$ cat src/rtl/ps2_host_tx.sv
// ps2_host_tx: PS/2 host-to-device command transmitter driving open-drain lines via pull-low enables.
// Define PS2_TX_RETRY_EN to retry a failed byte once before reporting error.
module ps2_host_tx #(
   parameter int INHIBIT_CYCLES = 6000,
   parameter int TIMEOUT_CYCLES = 1000000
) (
   input  logic       clock,
   input  logic       reset,
   input  logic [7:0] tx_data,
   input  logic       tx_valid,
   output logic       tx_ready,
   output logic       busy,
   input  logic       PS2_CLK_in,
   input  logic       PS2_DAT_in,
   output logic       ps2_clk_oe,
   output logic       ps2_dat_oe,
   output logic       done,
   output logic       error
);
   localparam int MAXC = (TIMEOUT_CYCLES > INHIBIT_CYCLES) ? TIMEOUT_CYCLES : INHIBIT_CYCLES;
   localparam int CW = $clog2(MAXC + 1);
   typedef enum logic [2:0] {IDLE, INHIBIT, START, DATA, PARITY, STOP, ACK, WAIT_IDLE} state_t;
   state_t state_q;
   logic [2:0] clk_sync_q;
   logic [1:0] dat_sync_q;
   logic [7:0] data_q;
   logic par_q;
   logic [3:0] bit_q;
   logic [CW-1:0] cnt_q, cnt_d;
   logic clk_oe_q, dat_oe_q, done_q, error_q;
   logic clk_fall, dat_s, accept, timed, fail, retry;
   // clk_sync_q[1] is the synchronized line, clk_sync_q[2] its previous value
   assign clk_fall = clk_sync_q[2] & ~clk_sync_q[1];
   assign dat_s = dat_sync_q[1];
   assign accept = (state_q == IDLE) & tx_valid;
   assign timed = (state_q != IDLE) & (state_q != INHIBIT);
   assign cnt_d = clk_fall ? '0 : cnt_q + 1'b1;
   assign fail = timed & ((~clk_fall & (cnt_q == CW'(TIMEOUT_CYCLES - 1))) |
                          (clk_fall & (state_q == ACK) & dat_s));
   assign tx_ready = (state_q == IDLE);
   assign busy = ~tx_ready;
   assign ps2_clk_oe = clk_oe_q;
   assign ps2_dat_oe = dat_oe_q;
   assign done = done_q;
   assign error = error_q;
`ifdef PS2_TX_RETRY_EN
   logic retried_q;
   assign retry = ~retried_q;
   always_ff @(posedge clock or posedge reset)
      if (reset) retried_q <= 1'b0;
      else if (accept) retried_q <= 1'b0;
      else if (fail) retried_q <= 1'b1;
`else
   assign retry = 1'b0;
`endif
   always_ff @(posedge clock or posedge reset) begin
      if (reset) begin
         state_q <= IDLE;
         clk_sync_q <= '1;
         dat_sync_q <= '1;
         data_q <= '0;
         par_q <= 1'b0;
         bit_q <= '0;
         cnt_q <= '0;
         clk_oe_q <= 1'b0;
         dat_oe_q <= 1'b0;
         done_q <= 1'b0;
         error_q <= 1'b0;
      end else begin
         clk_sync_q <= {clk_sync_q[1:0], PS2_CLK_in};
         dat_sync_q <= {dat_sync_q[0], PS2_DAT_in};
         done_q <= 1'b0;
         error_q <= 1'b0;
         if (fail && retry) begin
            state_q <= INHIBIT;
            clk_oe_q <= 1'b1;
            dat_oe_q <= 1'b0;
            cnt_q <= '0;
            bit_q <= '0;
         end else if (fail) begin
            state_q <= IDLE;
            clk_oe_q <= 1'b0;
            dat_oe_q <= 1'b0;
            error_q <= 1'b1;
         end else case (state_q)
            IDLE: begin
               clk_oe_q <= 1'b0;
               dat_oe_q <= 1'b0;
               if (accept) begin
                  data_q <= tx_data;
                  par_q <= ~^tx_data;
                  bit_q <= '0;
                  cnt_q <= '0;
                  clk_oe_q <= 1'b1;
                  state_q <= INHIBIT;
               end
            end
            INHIBIT: begin
               if (cnt_q == CW'(INHIBIT_CYCLES - 1)) begin
                  clk_oe_q <= 1'b0;
                  cnt_q <= '0;
                  state_q <= START;
               end else begin
                  cnt_q <= cnt_q + 1'b1;
                  if (cnt_q == CW'(INHIBIT_CYCLES - 2)) dat_oe_q <= 1'b1;
               end
            end
            default: begin
               cnt_q <= cnt_d;
               if (clk_fall) bit_q <= bit_q + 1'b1;
               if (state_q == WAIT_IDLE && clk_sync_q[1] && dat_s) state_q <= IDLE;
               else if (clk_fall) case (state_q)
                  START: begin
                     dat_oe_q <= ~data_q[0];
                     state_q <= DATA;
                  end
                  DATA: begin
                     dat_oe_q <= ~data_q[bit_q[2:0]];
                     if (bit_q == 4'd7) state_q <= PARITY;
                  end
                  PARITY: begin
                     dat_oe_q <= ~par_q;
                     state_q <= STOP;
                  end
                  STOP: begin
                     dat_oe_q <= 1'b0;
                     state_q <= ACK;
                  end
                  ACK: begin
                     done_q <= 1'b1;
                     state_q <= WAIT_IDLE;
                  end
                  default: ;
               endcase
            end
         endcase
      end
   end
endmodule
$ cat config.mk
export PLATFORM = ihp-sg13g2
export DESIGN_NAME = ps2_host_tx
export DESIGN_NICKNAME = d
export VERILOG_FILES = /design/src/rtl/ps2_host_tx.sv
export SDC_FILE = /design/constraint.sdc
export NUM_CORES = 1
export LEC_CHECK = 0
export ABC_AREA = 1
export BUFFER_PORTS_ARGS = -buffer_cell sg13g2_buf_4
export CELL_PAD_IN_SITES_DETAIL_PLACEMENT = 0
export CELL_PAD_IN_SITES_GLOBAL_PLACEMENT = 1
export CORE_ASPECT_RATIO = 1.5
export CORE_MARGIN = 20
export CORE_UTILIZATION = 34
export CTS_CLUSTER_SIZE = 5
export DETAILED_ROUTE_END_ITERATION = 8
export HOLD_SLACK_MARGIN = 0.08
export PLACE_DENSITY = 0.64
export REMOVE_ABC_BUFFERS = 1
export SLEW_MARGIN = 20
export SYNTH_ARGS = -nofsm -noshare
export SYNTH_HDL_FRONTEND = slang
export SYNTH_SLANG_ARGS = --single-unit
$ cat constraint.sdc
create_clock -name clock -period 1.25 [get_ports clock]
set_clock_uncertainty 0.05 [all_clocks]
set_input_delay 0.125 -clock clock [delete_from_list [all_inputs] [get_ports clock]]
set_output_delay 0.125 -clock clock [all_outputs]
set_load 0.005 [all_outputs]
* Yosys cells after proc, flatten, opt, wreduce, memory -nomap -nowiden *
Index checks and enable logic that the tools add are counted.

storage, ports and cells
  bits in registers = 45
  input bits = 13
  output and inout port bits = 6
  logic and storage cells = 101

operators by class
  $add $sub $neg = 2
  magnitude comparators = 1
  eq/ne operators = 19
  multiplexer cells = 34
  bitwise operators = 16
  reduce and logical (&&, ||, !) cells = 18

operators with widths
  cell                                                    count
  2-to-1 mux 20 bit                                       3
  == test 20 x 13 -> 1 bit (second input constant)        2
  case mux 20 bit (2 select lines)                        1
  adder 20 x 1 -> 20 bit (second input constant)          1
  == test 20 bit (second input constant)                  1
  2-to-1 mux 3 bit                                        6
  2-to-1 mux 1 bit                                        15
  case mux 3 bit (5 select lines)                         1
  == test 3 bit (second input constant)                   4
  AND reduction 5 bit                                     2
  inequality test 3 bit (second input constant)           3
  nonzero test 9 bit                                      1
  2-to-1 mux 4 bit                                        2
  NOT 1 bit                                               8
  case mux 4 bit (2 select lines)                         1
  XNOR reduction 8 bit                                    1
  bitwise AND 1 bit                                       7
  nonzero test 7 bit                                      1
  == test 3 x 2 -> 1 bit (second input constant)          2
  inequality test 3 x 1 -> 1 bit (second input constant)  2
  inequality test 6 x 5 -> 1 bit (second input constant)  1
  case mux 3 bit (2 select lines)                         1
  nonzero test 3 bit                                      2
  nonzero test 5 bit                                      1
  other kinds (18)                                        21

* Depth between registers and ports, before layout *
Gate-level depths: netlist (run 1).

  word-level depth = 8
  mapped depth = 13
  mapped depth without buffers = 13

* Least setup slack after synthesis (run 1) *
Ideal clock, no wire load.

  path kind = flip-flop to flip-flop
  start point = register cnt_q[2]
  end point = register cnt_q[19]
  library setup time = 118 ps
  data arrival time = 1037 ps
  required time = 1082 ps
  path slack = 45 ps
  cell stages (with the launch flop) = 11
  path buffers = 0
  clock period less this slack = 1205 ps
  path through = dfrbpq_1 nand2_2 nor3_2 nand2b_2 nor2_2 inv_2 nor2_2 nand3_1 nor3_2 nor2_1 nor2_2

between the ends
  cells in the longest elaborated chain, start to end = 6
  elaborated cells on any way between the ends = 11
  those cells by class = add/sub (1); eq/ne (2); mux (3); bitwise (4); reduce/logical (1)

RTL lines
  what                                                                            line  text
  from (decl)                                                                     29    logic [CW-1:0] cnt_q, cnt_d;
  from (signal assigned)                                                          104   cnt_q <= cnt_q + 1'b1;
  from (signal assigned)                                                          109   cnt_q <= cnt_d;
  parallel branches: the longest is 6 deep, another holds adder 20 x 1 -> 20 bit  --

Parallel ways; which one is timed is not known.
A chain may end at the register's enable or synchronous reset.

* Worst setup path in the final report (run 1) *
  start point = register cnt_q[0]
  end point = register cnt_q[16]

The elaborated chain is that of the path after synthesis.

==> results_tabular.tex, run 1 <==
\begin{tabular}{lr}
\hline
Metric & Value \\
\hline
\multicolumn{2}{l}{\textbf{Floorplanning}} \\
Starting utilization of the core area & a little over a third \\
Core region area & approximately 13000 µm² \\
Die Y & 179 µm \\
Die area & around 24000 µm² \\
Number of placed I/O pins & 19 \\
Core Rows & 36 \\
Width of the die & about 130 µm \\
Well tap count & 0 \\
\multicolumn{2}{l}{\textbf{STA}} \\
Pins over their fanout limit & 0 \\
Share of the clock period used by the worst path after layout & 105\% \\
Maximum clock frequency & $\sim$0.76 GHz \\
Hold slack & 0.126 ns \\
Final critical-path required period & roughly 1.3 ns \\
Final hold violations & 0 \\
Max\_slew headroom & roughly nine tenths \\
Pins Over Slew Limit & 0 \\
RSZ-0062 raised after global routing & yes \\
Setup violations, final & 13 \\
Slew at the pin closest to its max-slew limit & 0.266 ns \\
Slack of the critical path & -0.0631 ns \\
\multicolumn{2}{l}{\textbf{Synth}} \\
Register area share after synthesis & between 50\% and 60\% \\
Post-synthesis area per instance & 14.5 µm² \\
Area share of xor/xnor cells in the synthesized design & between 3 and 4\% \\
Count of unique library cells instantiated by Yosys & 26 \\
Gate Count Post-Synth & 303 \\
Mux cell area share after synthesis & roughly 1.7\% \\
Dominant combinational cell family by area after synthesis & simple AND/OR/NAND/NOR gates \\
Flop and latch count out of synthesis & 45 \\
Leading register cell type out of synthesis & sg13g2\_dfrbpq\_1 \\
Yosys synthesis warning count & 1 \\
Compound-Gate Fraction of Synth Area & under 10\% \\
Post-synthesis share of cell area spent on and, or, nand and nor gates & 29.1\% \\
Post-synthesis instance area & 4400 µm² \\
\multicolumn{2}{l}{\textbf{Global route}} \\
Maximum number of pins on one net before global-route repair & 9 \\
GR Util Metal3 & between 6 and 7\% \\
Number of global-route vias before repair & between 2k and 2.5k \\
Busiest grt layer & Metal2 \\
Global-route usage over all layers & approximately 5.5\% \\
Total gr overflow & 0 \\
GR Metal2 Demand/Resource & 16.3\% \\
Antenna violations before repair & 0 \\
Metal4 capacity usage during global routing & 0.284\% \\
Global-route wire length before repair & $\sim$14000 µm \\
\multicolumn{2}{l}{\textbf{Flow run}} \\
Max Cap Violations & 0 \\
\multicolumn{2}{l}{\textbf{Worst setup path}} \\
Crit path capture type & register \\
Beginning of the worst register-to-register path & cnt\_q[0] \\
Reg-to-reg critical path endpoint & cnt\_q[16] \\
Depth of the worst register-to-register path & 10 \\
Startpoint type of the worst setup path & register \\
Data arrival time of the critical path & 1.38 ns \\
Highest fanout seen on the critical path & 3 \\
Cell type with the highest occurrence count on the critical path & sg13g2\_nor2\_2 \\
Kind of critical path & register to register \\
R2R Setup Slk & -0.06 ns \\
Critical Path, Cell by Cell & nand2\_2, nor3\_2, nand2b\_2, nor2\_2, inv\_2, nor2\_2, nand3\_1, buf\_2, buf\_1, a21oi\_1 \\
Longest individual stage delay on the worst path & around 0.2 ns \\
Data required time at the worst endpoint & 1.32 ns \\
Buf+Inv Stages, Crit Path & 3 \\
Slowest CP cell & sg13g2\_dfrbpq\_2 \\
Largest delay contributor family on the critical path & simple AND/OR/NAND/NOR gates \\
\multicolumn{2}{l}{\textbf{Finish}} \\
Count of inserted antenna diode cells & 0 \\
Share of post-route cells with drive strength above 1 & around 30\% \\
Fill count & between 700 and 800 \\
Net count of the finished layout & $\sim$440 \\
Non-Filler Cell Area, Final & between 5000 and 6000 µm² \\
Final cell utilization of the core & between 40\% and 50\% \\
Area Overhead vs Synth & 34.5\% \\
\multicolumn{2}{l}{\textbf{Routing}} \\
Number of optimization iterations in the first detailed-route pass & 4 \\
Detailed-routed wire length on Metal4 & 341 µm \\
Number of DRC markers in iteration 0 & between 80 and 90 \\
Remaining number of nets flagged by the antenna check after routing & 0 \\
Per-cell via count in the routed design & approximately 5.5 \\
Metal2 Wirelength & between 5000 and 6000 µm \\
Detailed-route wire length & a little over 9000 µm \\
Average wire length per cell after detail routing & approximately 21 µm \\
Final routed DRC violation total & 0 \\
Total vias in the final route & 2319 \\
Total Metal3 wirelength after detailed routing & roughly 3200 µm \\
\multicolumn{2}{l}{\textbf{Clocking}} \\
Number of buffers created by CTS & 9 \\
CTS tree & built \\
Number of H-tree levels & 3 \\
CTS sink count & 45 \\
Root buffer cell & sg13g2\_buf\_4 \\
Clk slew on worst S/H paths & $\sim$0.050 ns \\
Insertion delay of the later-clocked pin in the worst-skew pair & $\sim$0.24 ns \\
Deepest clock path buffer count & 2 \\
\multicolumn{2}{l}{\textbf{Placement}} \\
Number of buffers inserted by port buffering & 18 \\
Cell Area, Placed & 5210 µm² \\
DP HPWL & a little under 7000 µm \\
Final estimated routing congestion in global placement & 0.486 \\
\multicolumn{2}{l}{\textbf{Power}} \\
Leakage power figure & approximately 0.44 µW \\
Pwr Density & roughly 840 nW/µm² \\
Maximum ir drop on the vdd rail & $\sim$0.010 V \\
\multicolumn{2}{l}{\textbf{Worst hold path}} \\
Class of the worst hold path & input pin to register \\
Instance count along the most critical hold path & 3 \\
End of the worst hold path & data\_q[1] \\
Min-Delay Startpoint & tx\_valid \\
\multicolumn{2}{l}{\textbf{Status}} \\
Result of the run & finished with violations \\
Violated checks & negative setup slack \\
\hline
\end{tabular}
==> report_power, final <==
group	switching (µW)	total (µW)	internal, µW
Clock	335	608	272
Sequential	119	2530	2410
Combinational	997	1810	813
Total	1450	4950	3490
==> synth_stat cells, drive strengths merged (2+ instances only) <==
master,count,area (µm²)
nand2,53,406
dfrbpq,45,2200
inv,43,241
nor2,43,330
a21oi,26,236
nand3,21,191
nor3,19,187
o21ai,17,154
xnor2,9,131
nand4,6,65.3
nand2b,5,50.8
buf,4,38.1
mux2,4,72.6
nor2b,2,18.1
xor2,2,29.0
==> placed cells by master, fill, tap and decap left out, drive strengths merged, types with 4 or more instances in the layout <==
| cell | netlist | routed |
|---|---|---|
| nor2 | 43 | 43 |
| nand2b | 5 | 5 |
| inv | 43 | 46 |
| buf | 4 | 113 |
| mux2 | 4 | 4 |
| o21ai | 17 | 17 |
| dlygate4sd3 | 0 | 10 |
| xnor2 | 9 | 9 |
| a21oi | 26 | 26 |
| nand4 | 6 | 6 |
| nand3 | 21 | 21 |
| dfrbpq | 45 | 45 |
| nand2 | 53 | 53 |
| nor3 | 19 | 19 |
==> how the worst max path moves through the flow <==
stage | start | endpoint | cells past startpoint | slack (ns)
6_report | cnt_q[0] | cnt_q[16] | 10 | -0.06
5_1_grt | cnt_q[0] | cnt_q[17] | 9 | -0.13
4_1_cts | cnt_q[1] | cnt_q[16] | 10 | -0.04
3_5_place_dp | cnt_q[9] | cnt_q[10] | 11 | -0.14
3_3_place_gp | cnt_q[9] | cnt_q[6] | 11 | -0.15
2_1_floorplan | cnt_q[2] | cnt_q[19] | 10 | -0.05
==> repair_timing <==
item,4_1_cts,5_1_grt
hold buffers,10,0
setup buffers,9,9
cloned,0,0
pin swaps,12,20
resized for setup,31,39
endpoints found under the setup margin,29,30
hold endpoints to repair,10,0
==> worst min-delay path, stage by stage <==
cell	delay, ns
sg13g2_buf_4	0.06
sg13g2_nand2_1	0.06
sg13g2_mux2_1	0.10
==> layer usage <==
metal	vias up	part of all wire, %
Metal5	-	0
Metal4	0	3.7
Metal3	43	35
Metal2	1014	61
Metal1	1262	-
==> registers in the layout (all words and copies together), names as in the netlist, 2 cells and up <==
signal and count:
cnt_q 20, data_q 8, dat_sync_q 2, state_q 3
bit_q 4, clk_sync_q 3
==> per-stage QoR <==
stage	setup TNS (ns)	total power [µW]	instances	setup WS, ns
2_1_floorplan	-0.227	3390	299	-0.0483
3_3_place_gp	-1.50	4090	388	-0.148
3_5_place_dp	-2.08	4100	388	-0.145
4_1_cts	-0.146	4840	419	-0.0426
5_1_grt	-2.37	5260	425	-0.127
6_report	-0.317	4950	425	-0.0631
==> layout make-up <==
| class | instances | area (µm²) | area share (%) |
|---|---|---|---|
| Inverter | 43 | 250 | 4.23 |
| Multi-Input combinational cell | 211 | 2120 | 35.9 |
| Timing Repair Buffer | 114 | 1170 | 19.8 |
| Sequential cell | 45 | 2220 | 37.6 |
| Clock buffer | 9 | 131 | 2.21 |
| Clock inverter | 3 | 16.3 | 0.276 |
==> cell families (layout without fill, tap and decap cells) <==
family,count (synthesis),after routing
AO/OA/AOI/OAI,44,44
flip-flops,45,45
multiplexers,4,4
AND/OR/NAND/NOR,152,152
buffers and inverters,47,169
XOR/XNOR,11,11
No activity file was read; power rests on OpenSTA's default activity.
==> run 2, diff against run 1 <==
--- a/config.mk
+++ b/config.mk
@@ -7,15 +7,15 @@
 export LEC_CHECK = 0
 export ABC_AREA = 1
 export BUFFER_PORTS_ARGS = -buffer_cell sg13g2_buf_4
-export CELL_PAD_IN_SITES_DETAIL_PLACEMENT = 0
+export CELL_PAD_IN_SITES_DETAIL_PLACEMENT = 1
 export CELL_PAD_IN_SITES_GLOBAL_PLACEMENT = 1
 export CORE_ASPECT_RATIO = 1.5
 export CORE_MARGIN = 20
-export CORE_UTILIZATION = 34
+export CORE_UTILIZATION = 42
 export CTS_CLUSTER_SIZE = 5
 export DETAILED_ROUTE_END_ITERATION = 8
 export HOLD_SLACK_MARGIN = 0.08
-export PLACE_DENSITY = 0.64
+export PLACE_DENSITY = 0.77
 export REMOVE_ABC_BUFFERS = 1
 export SLEW_MARGIN = 20
 export SYNTH_ARGS = -nofsm -noshare
==> run 2 against run 1 <==
- the flow still finishes with violations (negative setup slack)
- clock power fell by 2%
- non-clock buffer count is 10 higher
- die area shrank 14%
- sequential power is essentially flat
- cell area grew 0.98%
- global-route usage increased by 1.5 points
- critical endpoint is now cnt_q[14]
==> results_tabular.tex, run 2 (same netlist as run 1, synthesis figures left out) <==
\begin{tabular}{lr}
\hline
Metric & Value \\
\hline
\multicolumn{2}{l}{\textbf{Worst setup path}} \\
Slowest CP cell & sg13g2\_dfrbpq\_1 \\
Depth of the worst register-to-register path & 10 \\
Critical Path, Cell by Cell & nand2\_2, nor3\_2, nand2b\_2, nor2\_2, buf\_1, nand2\_1, nor3\_1, nand3\_1, inv\_1, nor3\_1 \\
Longest individual stage delay on the worst path & between 0.2 and 0.25 ns \\
Data required time at the worst endpoint & between 1 and 1.5 ns \\
Worst setup path startpoint & cnt\_q[4] \\
Startpoint type of the worst setup path & register \\
Buf+Inv Stages, Crit Path & 2 \\
Cell type with the highest occurrence count on the critical path & sg13g2\_nor3\_1 \\
Crit path capture type & register \\
R2R Setup Slk & -0.22 ns \\
Reg-to-reg critical path endpoint & cnt\_q[14] \\
Kind of critical path & register to register \\
Data arrival time of the critical path & 1.54 ns \\
Number of logic stages on the critical path including buffering & 10 \\
Largest delay contributor family on the critical path & simple AND/OR/NAND/NOR gates \\
Beginning of the worst register-to-register path & cnt\_q[4] \\
Highest fanout seen on the critical path & 3 \\
Critical Path End & cnt\_q[14] \\
\multicolumn{2}{l}{\textbf{Finish}} \\
Fill count & about 700 \\
Area Overhead vs Synth & 35.8\% \\
Most common cell after layout, fill and taps aside & sg13g2\_buf\_1 \\
Largest regs & cnt\_q (20), data\_q (8), bit\_q (4) \\
Net count of the finished layout & 447 \\
Reg area & between 2000 and 2500 µm² \\
Flip-flop count of the largest register, all copies and words added & 20 \\
Count of inserted antenna diode cells & 0 \\
Commonest cells after routing, fill and taps aside & sg13g2\_buf\_1, sg13g2\_inv\_1, sg13g2\_dfrbpq\_1 \\
Final Non-Filler Cells & roughly 440 \\
Largest reg by FF count & cnt\_q \\
Non-Filler Cell Area, Final & between 5000 and 6000 µm² \\
Share of post-route cells with drive strength above 1 & 26.0\% \\
Multi-input logic area & $\sim$2100 µm² \\
\multicolumn{2}{l}{\textbf{Power}} \\
Leakage power figure & roughly 0.24 µW \\
Pwr Density & 828 nW/µm² \\
Maximum ir drop on the vdd rail & between 0.01 and 0.015 V \\
\multicolumn{2}{l}{\textbf{Global route}} \\
Global-route wire length before repair & roughly 16000 µm \\
Number of global-route vias before repair & 2480 \\
Global-route usage over all layers & just over 7\% \\
Total gr overflow & 0 \\
Antenna violations before repair & 0 \\
Maximum number of pins on one net before global-route repair & 9 \\
\multicolumn{2}{l}{\textbf{STA}} \\
Maximum clock frequency & 0.679 GHz \\
RSZ-0062 raised after global routing & yes \\
Max\_slew headroom & between 90\% and 100\% \\
Setup violations, final & 28 \\
Pins over their fanout limit & 0 \\
Slack of the critical path & -0.223 ns \\
Final hold violations & 0 \\
Pins Over Slew Limit & 0 \\
Slew at the pin closest to its max-slew limit & between 0.2 and 0.25 ns \\
Share of the clock period used by the worst path after layout & 118\% \\
Final critical-path required period & 1.47 ns \\
\multicolumn{2}{l}{\textbf{Floorplanning}} \\
Starting utilization of the core area & around 44\% \\
Die area & a little over 20000 µm² \\
Number of placed I/O pins & 19 \\
Core Rows & 32 \\
Well tap count & 0 \\
Width of the die & approximately 120 µm \\
Core region area & $\sim$10000 µm² \\
Die Y & 165 µm \\
\multicolumn{2}{l}{\textbf{Worst hold path}} \\
Class of the worst hold path & register to register \\
Min-Delay Startpoint & clk\_sync\_q[0] \\
\multicolumn{2}{l}{\textbf{Clocking}} \\
CTS tree & built \\
CTS sink count & 45 \\
Deepest clock path buffer count & 2 \\
Insertion delay of the later-clocked pin in the worst-skew pair & between 0.2 and 0.25 ns \\
Clk slew on worst S/H paths & roughly 0.050 ns \\
Number of H-tree levels & 3 \\
Number of buffers created by CTS & 9 \\
Root buffer cell & sg13g2\_buf\_4 \\
\multicolumn{2}{l}{\textbf{Status}} \\
Violated checks & negative setup slack \\
Result of the run & finished with violations \\
\multicolumn{2}{l}{\textbf{Placement}} \\
Final estimated routing congestion in global placement & 0.505 \\
Inst Count DP & $\sim$390 \\
DP HPWL & around 7400 µm \\
Cell Area, Placed & 5180 µm² \\
Number of buffers inserted by port buffering & 18 \\
\multicolumn{2}{l}{\textbf{Routing}} \\
Per-cell via count in the routed design & 5.72 \\
Detailed-route wire length & roughly 11000 µm \\
Number of DRC markers in iteration 0 & approximately 170 \\
Final routed DRC violation total & 0 \\
Remaining number of nets flagged by the antenna check after routing & 0 \\
Average wire length per cell after detail routing & roughly 25 µm \\
Number of optimization iterations in the first detailed-route pass & 4 \\
Total vias in the final route & roughly 2.5k \\
\multicolumn{2}{l}{\textbf{Flow run}} \\
Max Cap Violations & 0 \\
\hline
\end{tabular}
## run 2: cell count changes in the layout (fill, tap and decap cells not counted), moves of 5 or more
cell / delta
sg13g2_nor2_2: -9
sg13g2_nor3_2: -6
sg13g2_buf_2: -5
sg13g2_nor3_1: +6
sg13g2_buf_1: +14
sg13g2_nor2_1: +9
## run 2: worst min path at each step
| stage | to | slack [ns] | cells past startpoint |
|---|---|---|---|
| 2_1_floorplan | clk_sync_q[0] | 0.13 | 1 |
| 3_3_place_gp | clk_sync_q[1] | 0.13 | 0 |
| 3_5_place_dp | clk_sync_q[1] | 0.13 | 0 |
| 4_1_cts | clk_sync_q[1] | 0.15 | 0 |
| 5_1_grt | data_q[7] | 0.15 | 3 |
| 6_report | clk_sync_q[1] | 0.15 | 0 |
## run 2: worst register-to-register path, stage delays in order, from the launching register on
cell	delay, ns
sg13g2_dfrbpq_1	0.22
sg13g2_nand2_2	0.07
sg13g2_nor3_2	0.18
sg13g2_nand2b_2	0.10
sg13g2_nor2_2	0.09
sg13g2_buf_1	0.09
sg13g2_nand2_1	0.07
sg13g2_nor3_1	0.18
sg13g2_nand3_1	0.18
sg13g2_inv_1	0.09
sg13g2_nor3_1	0.05
## run 2: report_power, final
part	internal (µW)	switching, µW	total (µW)
registers	2400	114	2520
clock network	272	323	595
logic	781	1050	1830
total	3460	1490	4940
## run 2: what timing repair did
item                                   4_1_cts  5_1_grt
setup endpoints to repair                   27       30
hold buffers                                10        0
setup buffers                               17       12
pin swaps                                   10       19
endpoints found under the hold margin       10        0
resized for setup                           33       30
## run 2: cell type report
| class | instances | share of cell area [%] |
|---|---|---|
| sequential | 45 | 37.2 |
| clock inverter | 3 | 0.273 |
| clock buffer | 9 | 2.19 |
| multi-input combinational | 211 | 34.9 |
| inverter | 43 | 4.25 |
| timing repair buffer | 124 | 21.2 |
## run 2: stage by stage
| step | utilization [%] | worst slack [ns] | setup TNS (ns) | total power (µW) | hold slack, ns |
|---|---|---|---|---|---|
| 3_3_place_gp | 51.6 | -0.0554 | -0.542 | 4030 | 0.134 |
| 6_report | 59.5 | -0.223 | -2.21 | 4940 | 0.148 |
| 2_1_floorplan | - | -0.0483 | -0.227 | 3390 | 0.126 |
| 5_1_grt | 59.5 | -0.286 | -5.29 | 5230 | 0.147 |
| 4_1_cts | 57.3 | -0.0487 | -0.493 | 4840 | 0.147 |
| 3_5_place_dp | 51.6 | -0.118 | -1.48 | 4090 | 0.135 |
## run 2: metal layers
metal   global-route usage [%]  wire [µm]
Metal5                       0          0
Metal4                   0.191        631
Metal3                    8.64       3550
Metal2                    21.4       6510
==> run 3, diff against run 2 <==
--- a/config.mk
+++ b/config.mk
@@ -14,8 +14,9 @@
 export CORE_UTILIZATION = 42
 export CTS_CLUSTER_SIZE = 5
 export DETAILED_ROUTE_END_ITERATION = 8
+export GPL_ROUTABILITY_DRIVEN = 1
 export HOLD_SLACK_MARGIN = 0.08
-export PLACE_DENSITY = 0.77
+export PLACE_DENSITY = 0.74
 export REMOVE_ABC_BUFFERS = 1
 export SLEW_MARGIN = 20
 export SYNTH_ARGS = -nofsm -noshare
==> run 3 against run 2 <==
- the run still ends with negative setup slack unresolved
- routed wire length shrank 7.4%
- critical path depth is the same
- worst setup slack gained 0.18 ns
- clock-buffer cell count is the same
- first-iteration DRC count shrank 49%
- final cell count down 2.3%
- maximum frequency grew 14%
- sequential share of layout area is 1.2 points higher
- power decreased by 1.5%
- utilization is 1.7 points lower
- non-clock buffer count down 10
- clock power increased by 2%
- critical endpoint is now cnt_q[15]
==> results_tabular.tex, run 3 (same netlist as run 1, synthesis figures left out) <==
\begin{tabular}{lr}
\hline
Metric & Value \\
\hline
\multicolumn{2}{l}{\textbf{Worst setup path}} \\
Data required time at the worst endpoint & roughly 1.3 ns \\
Startpoint type of the worst setup path & register \\
Slowest CP cell & sg13g2\_dfrbpq\_2 \\
Highest fanout seen on the critical path & 2 \\
Depth of the worst register-to-register path & 10 \\
Kind of critical path & register to register \\
Crit path capture type & register \\
Longest individual stage delay on the worst path & 0.20 ns \\
Critical Path, Cell by Cell & nand2\_2, nor3\_2, buf\_2, nand2b\_2, nor2\_2, buf\_1, nand2\_2, nor3\_2, nand3\_1, a21oi\_1 \\
Data arrival time of the critical path & 1.36 ns \\
\multicolumn{2}{l}{\textbf{Floorplanning}} \\
Width of the die & 124 µm \\
Number of placed I/O pins & 19 \\
Starting utilization of the core area & between 40 and 50\% \\
Core Rows & 32 \\
Die area & 20400 µm² \\
Core region area & 10000 µm² \\
Well tap count & 0 \\
Die Y & 165 µm \\
\multicolumn{2}{l}{\textbf{Global route}} \\
Total gr overflow & 0 \\
Global-route usage over all layers & around 6.9\% \\
Antenna violations before repair & 0 \\
Maximum number of pins on one net before global-route repair & 9 \\
Global-route wire length before repair & around 15000 µm \\
Number of global-route vias before repair & approximately 2.4k \\
\multicolumn{2}{l}{\textbf{Finish}} \\
Area Overhead vs Synth & 32.0\% \\
Largest regs & cnt\_q (20), data\_q (8), bit\_q (4) \\
Flip-flop count of the largest register, all copies and words added & 20 \\
Count of inserted antenna diode cells & 0 \\
Net count of the finished layout & between 400 and 500 \\
Most common cell after layout, fill and taps aside & sg13g2\_buf\_1 \\
Share of post-route cells with drive strength above 1 & $\sim$25\% \\
Non-Filler Cell Area, Final & 5810 µm² \\
Commonest cells after routing, fill and taps aside & sg13g2\_buf\_1, sg13g2\_inv\_1, sg13g2\_nand2\_1 \\
Largest reg by FF count & cnt\_q \\
\multicolumn{2}{l}{\textbf{Placement}} \\
DP HPWL & $\sim$7200 µm \\
Final estimated routing congestion in global placement & about 0.51 \\
DP Worst Slack & -0.0978 ns \\
Cell Area, Placed & slightly above 5000 µm² \\
Number of buffers inserted by port buffering & 18 \\
\multicolumn{2}{l}{\textbf{STA}} \\
Final critical-path required period & approximately 1.3 ns \\
Total negative slack & -0.228 ns \\
Maximum clock frequency & roughly 0.78 GHz \\
Slack of the critical path & -0.0398 ns \\
Share of the clock period used by the worst path after layout & 103\% \\
RSZ-0062 raised after global routing & yes \\
Max\_slew headroom & between 90 and 100\% \\
Hold slack & about 0.15 ns \\
Pins over their fanout limit & 0 \\
Pins Over Slew Limit & 0 \\
Final hold violations & 0 \\
Setup violations, final & 14 \\
Slew at the pin closest to its max-slew limit & 0.202 ns \\
\multicolumn{2}{l}{\textbf{Routing}} \\
Per-cell via count in the routed design & 5.58 \\
Detailed-route wire length & approximately 10000 µm \\
Number of DRC markers in iteration 0 & 87 \\
Number of optimization iterations in the first detailed-route pass & 6 \\
Remaining number of nets flagged by the antenna check after routing & 0 \\
Total vias in the final route & between 2k and 2.5k \\
Final routed DRC violation total & 0 \\
Average wire length per cell after detail routing & approximately 23 µm \\
\multicolumn{2}{l}{\textbf{Clocking}} \\
Deepest clock path buffer count & 2 \\
Number of H-tree levels & 3 \\
Clk slew on worst S/H paths & around 0.050 ns \\
Number of buffers created by CTS & 9 \\
Insertion delay of the later-clocked pin in the worst-skew pair & between 0.2 and 0.25 ns \\
Root buffer cell & sg13g2\_buf\_4 \\
CTS sink count & 45 \\
CTS tree & built \\
\multicolumn{2}{l}{\textbf{Status}} \\
Violated checks & negative setup slack \\
Result of the run & finished with violations \\
\multicolumn{2}{l}{\textbf{Power}} \\
Leakage power figure & 0.249 µW \\
Maximum ir drop on the vdd rail & slightly above 0.009 V \\
Pwr Density & 838 nW/µm² \\
\multicolumn{2}{l}{\textbf{Flow run}} \\
Max Cap Violations & 0 \\
\multicolumn{2}{l}{\textbf{Worst hold path}} \\
Class of the worst hold path & input pin to async pin \\
\hline
\end{tabular}
run 3: cell count changes in the layout (fill, tap and decap cells not counted), sizes merged:
cell	delta
buf	-10
run 3: critical path: cells and delay by family (launching register included):
kind            cells  cell delay, ns
flops               1            0.20
simple gates        7            0.63
compound gates      1            0.09
buf+inv             2            0.20
run 3: cell type report:
cell class	instances	area, µm²
fillers	715	4240
clock inverters	3	16.3
inverters	43	252
clock buffers	9	131
multi-input cells	211	2030
flip-flops and latches	45	2230
repair buffers	114	1150
run 3: path summary, 6_finish.rpt:
kind / startpoint / slack (ns) / to
min: reset / 0.15 / cnt_q[19]
min in group clock: clk_sync_q[0] / 0.15 / clk_sync_q[1]
max: cnt_q[2] / -0.04 / cnt_q[15]
max reg2reg: cnt_q[2] / -0.04 / cnt_q[15]
min reg2reg: clk_sync_q[0] / 0.15 / clk_sync_q[1]
max in group asynchronous: reset / 0.63 / dat_sync_q[1]
run 3: power breakdown:
part | internal [µW] | switching [µW]
logic | 733 | 1000
registers | 2410 | 117
clock network | 272 | 337
run 3: timing repair:
item,CTS,global route
hold buffers,10,0
setup endpoints to repair,26,29
pin swaps,7,9
hold endpoints to repair,10,0
setup buffers,4,20
gates resized for setup,31,22
run 3: metal layers:
metal | vias to the layer above | global-route usage, % | wire (µm)
Metal2 | 1081 | 21.0 | 6250
Metal1 | 1265 | - | -
Metal5 | - | 0 | 0
Metal3 | 25 | 8.35 | 3480
Metal4 | 0 | 0 | 165
run 3: stage by stage:
step / cells / total power, µW / utilization [%]
6_report: 425 / 4870 / 57.8
5_1_grt: 425 / 5150 / 57.8
4_1_cts: 407 / 4820 / 55.7
3_5_place_dp: 381 / 4060 / 51.2
3_3_place_gp: 381 / 4010 / 51.2
2_1_floorplan: 299 / 3390 / -
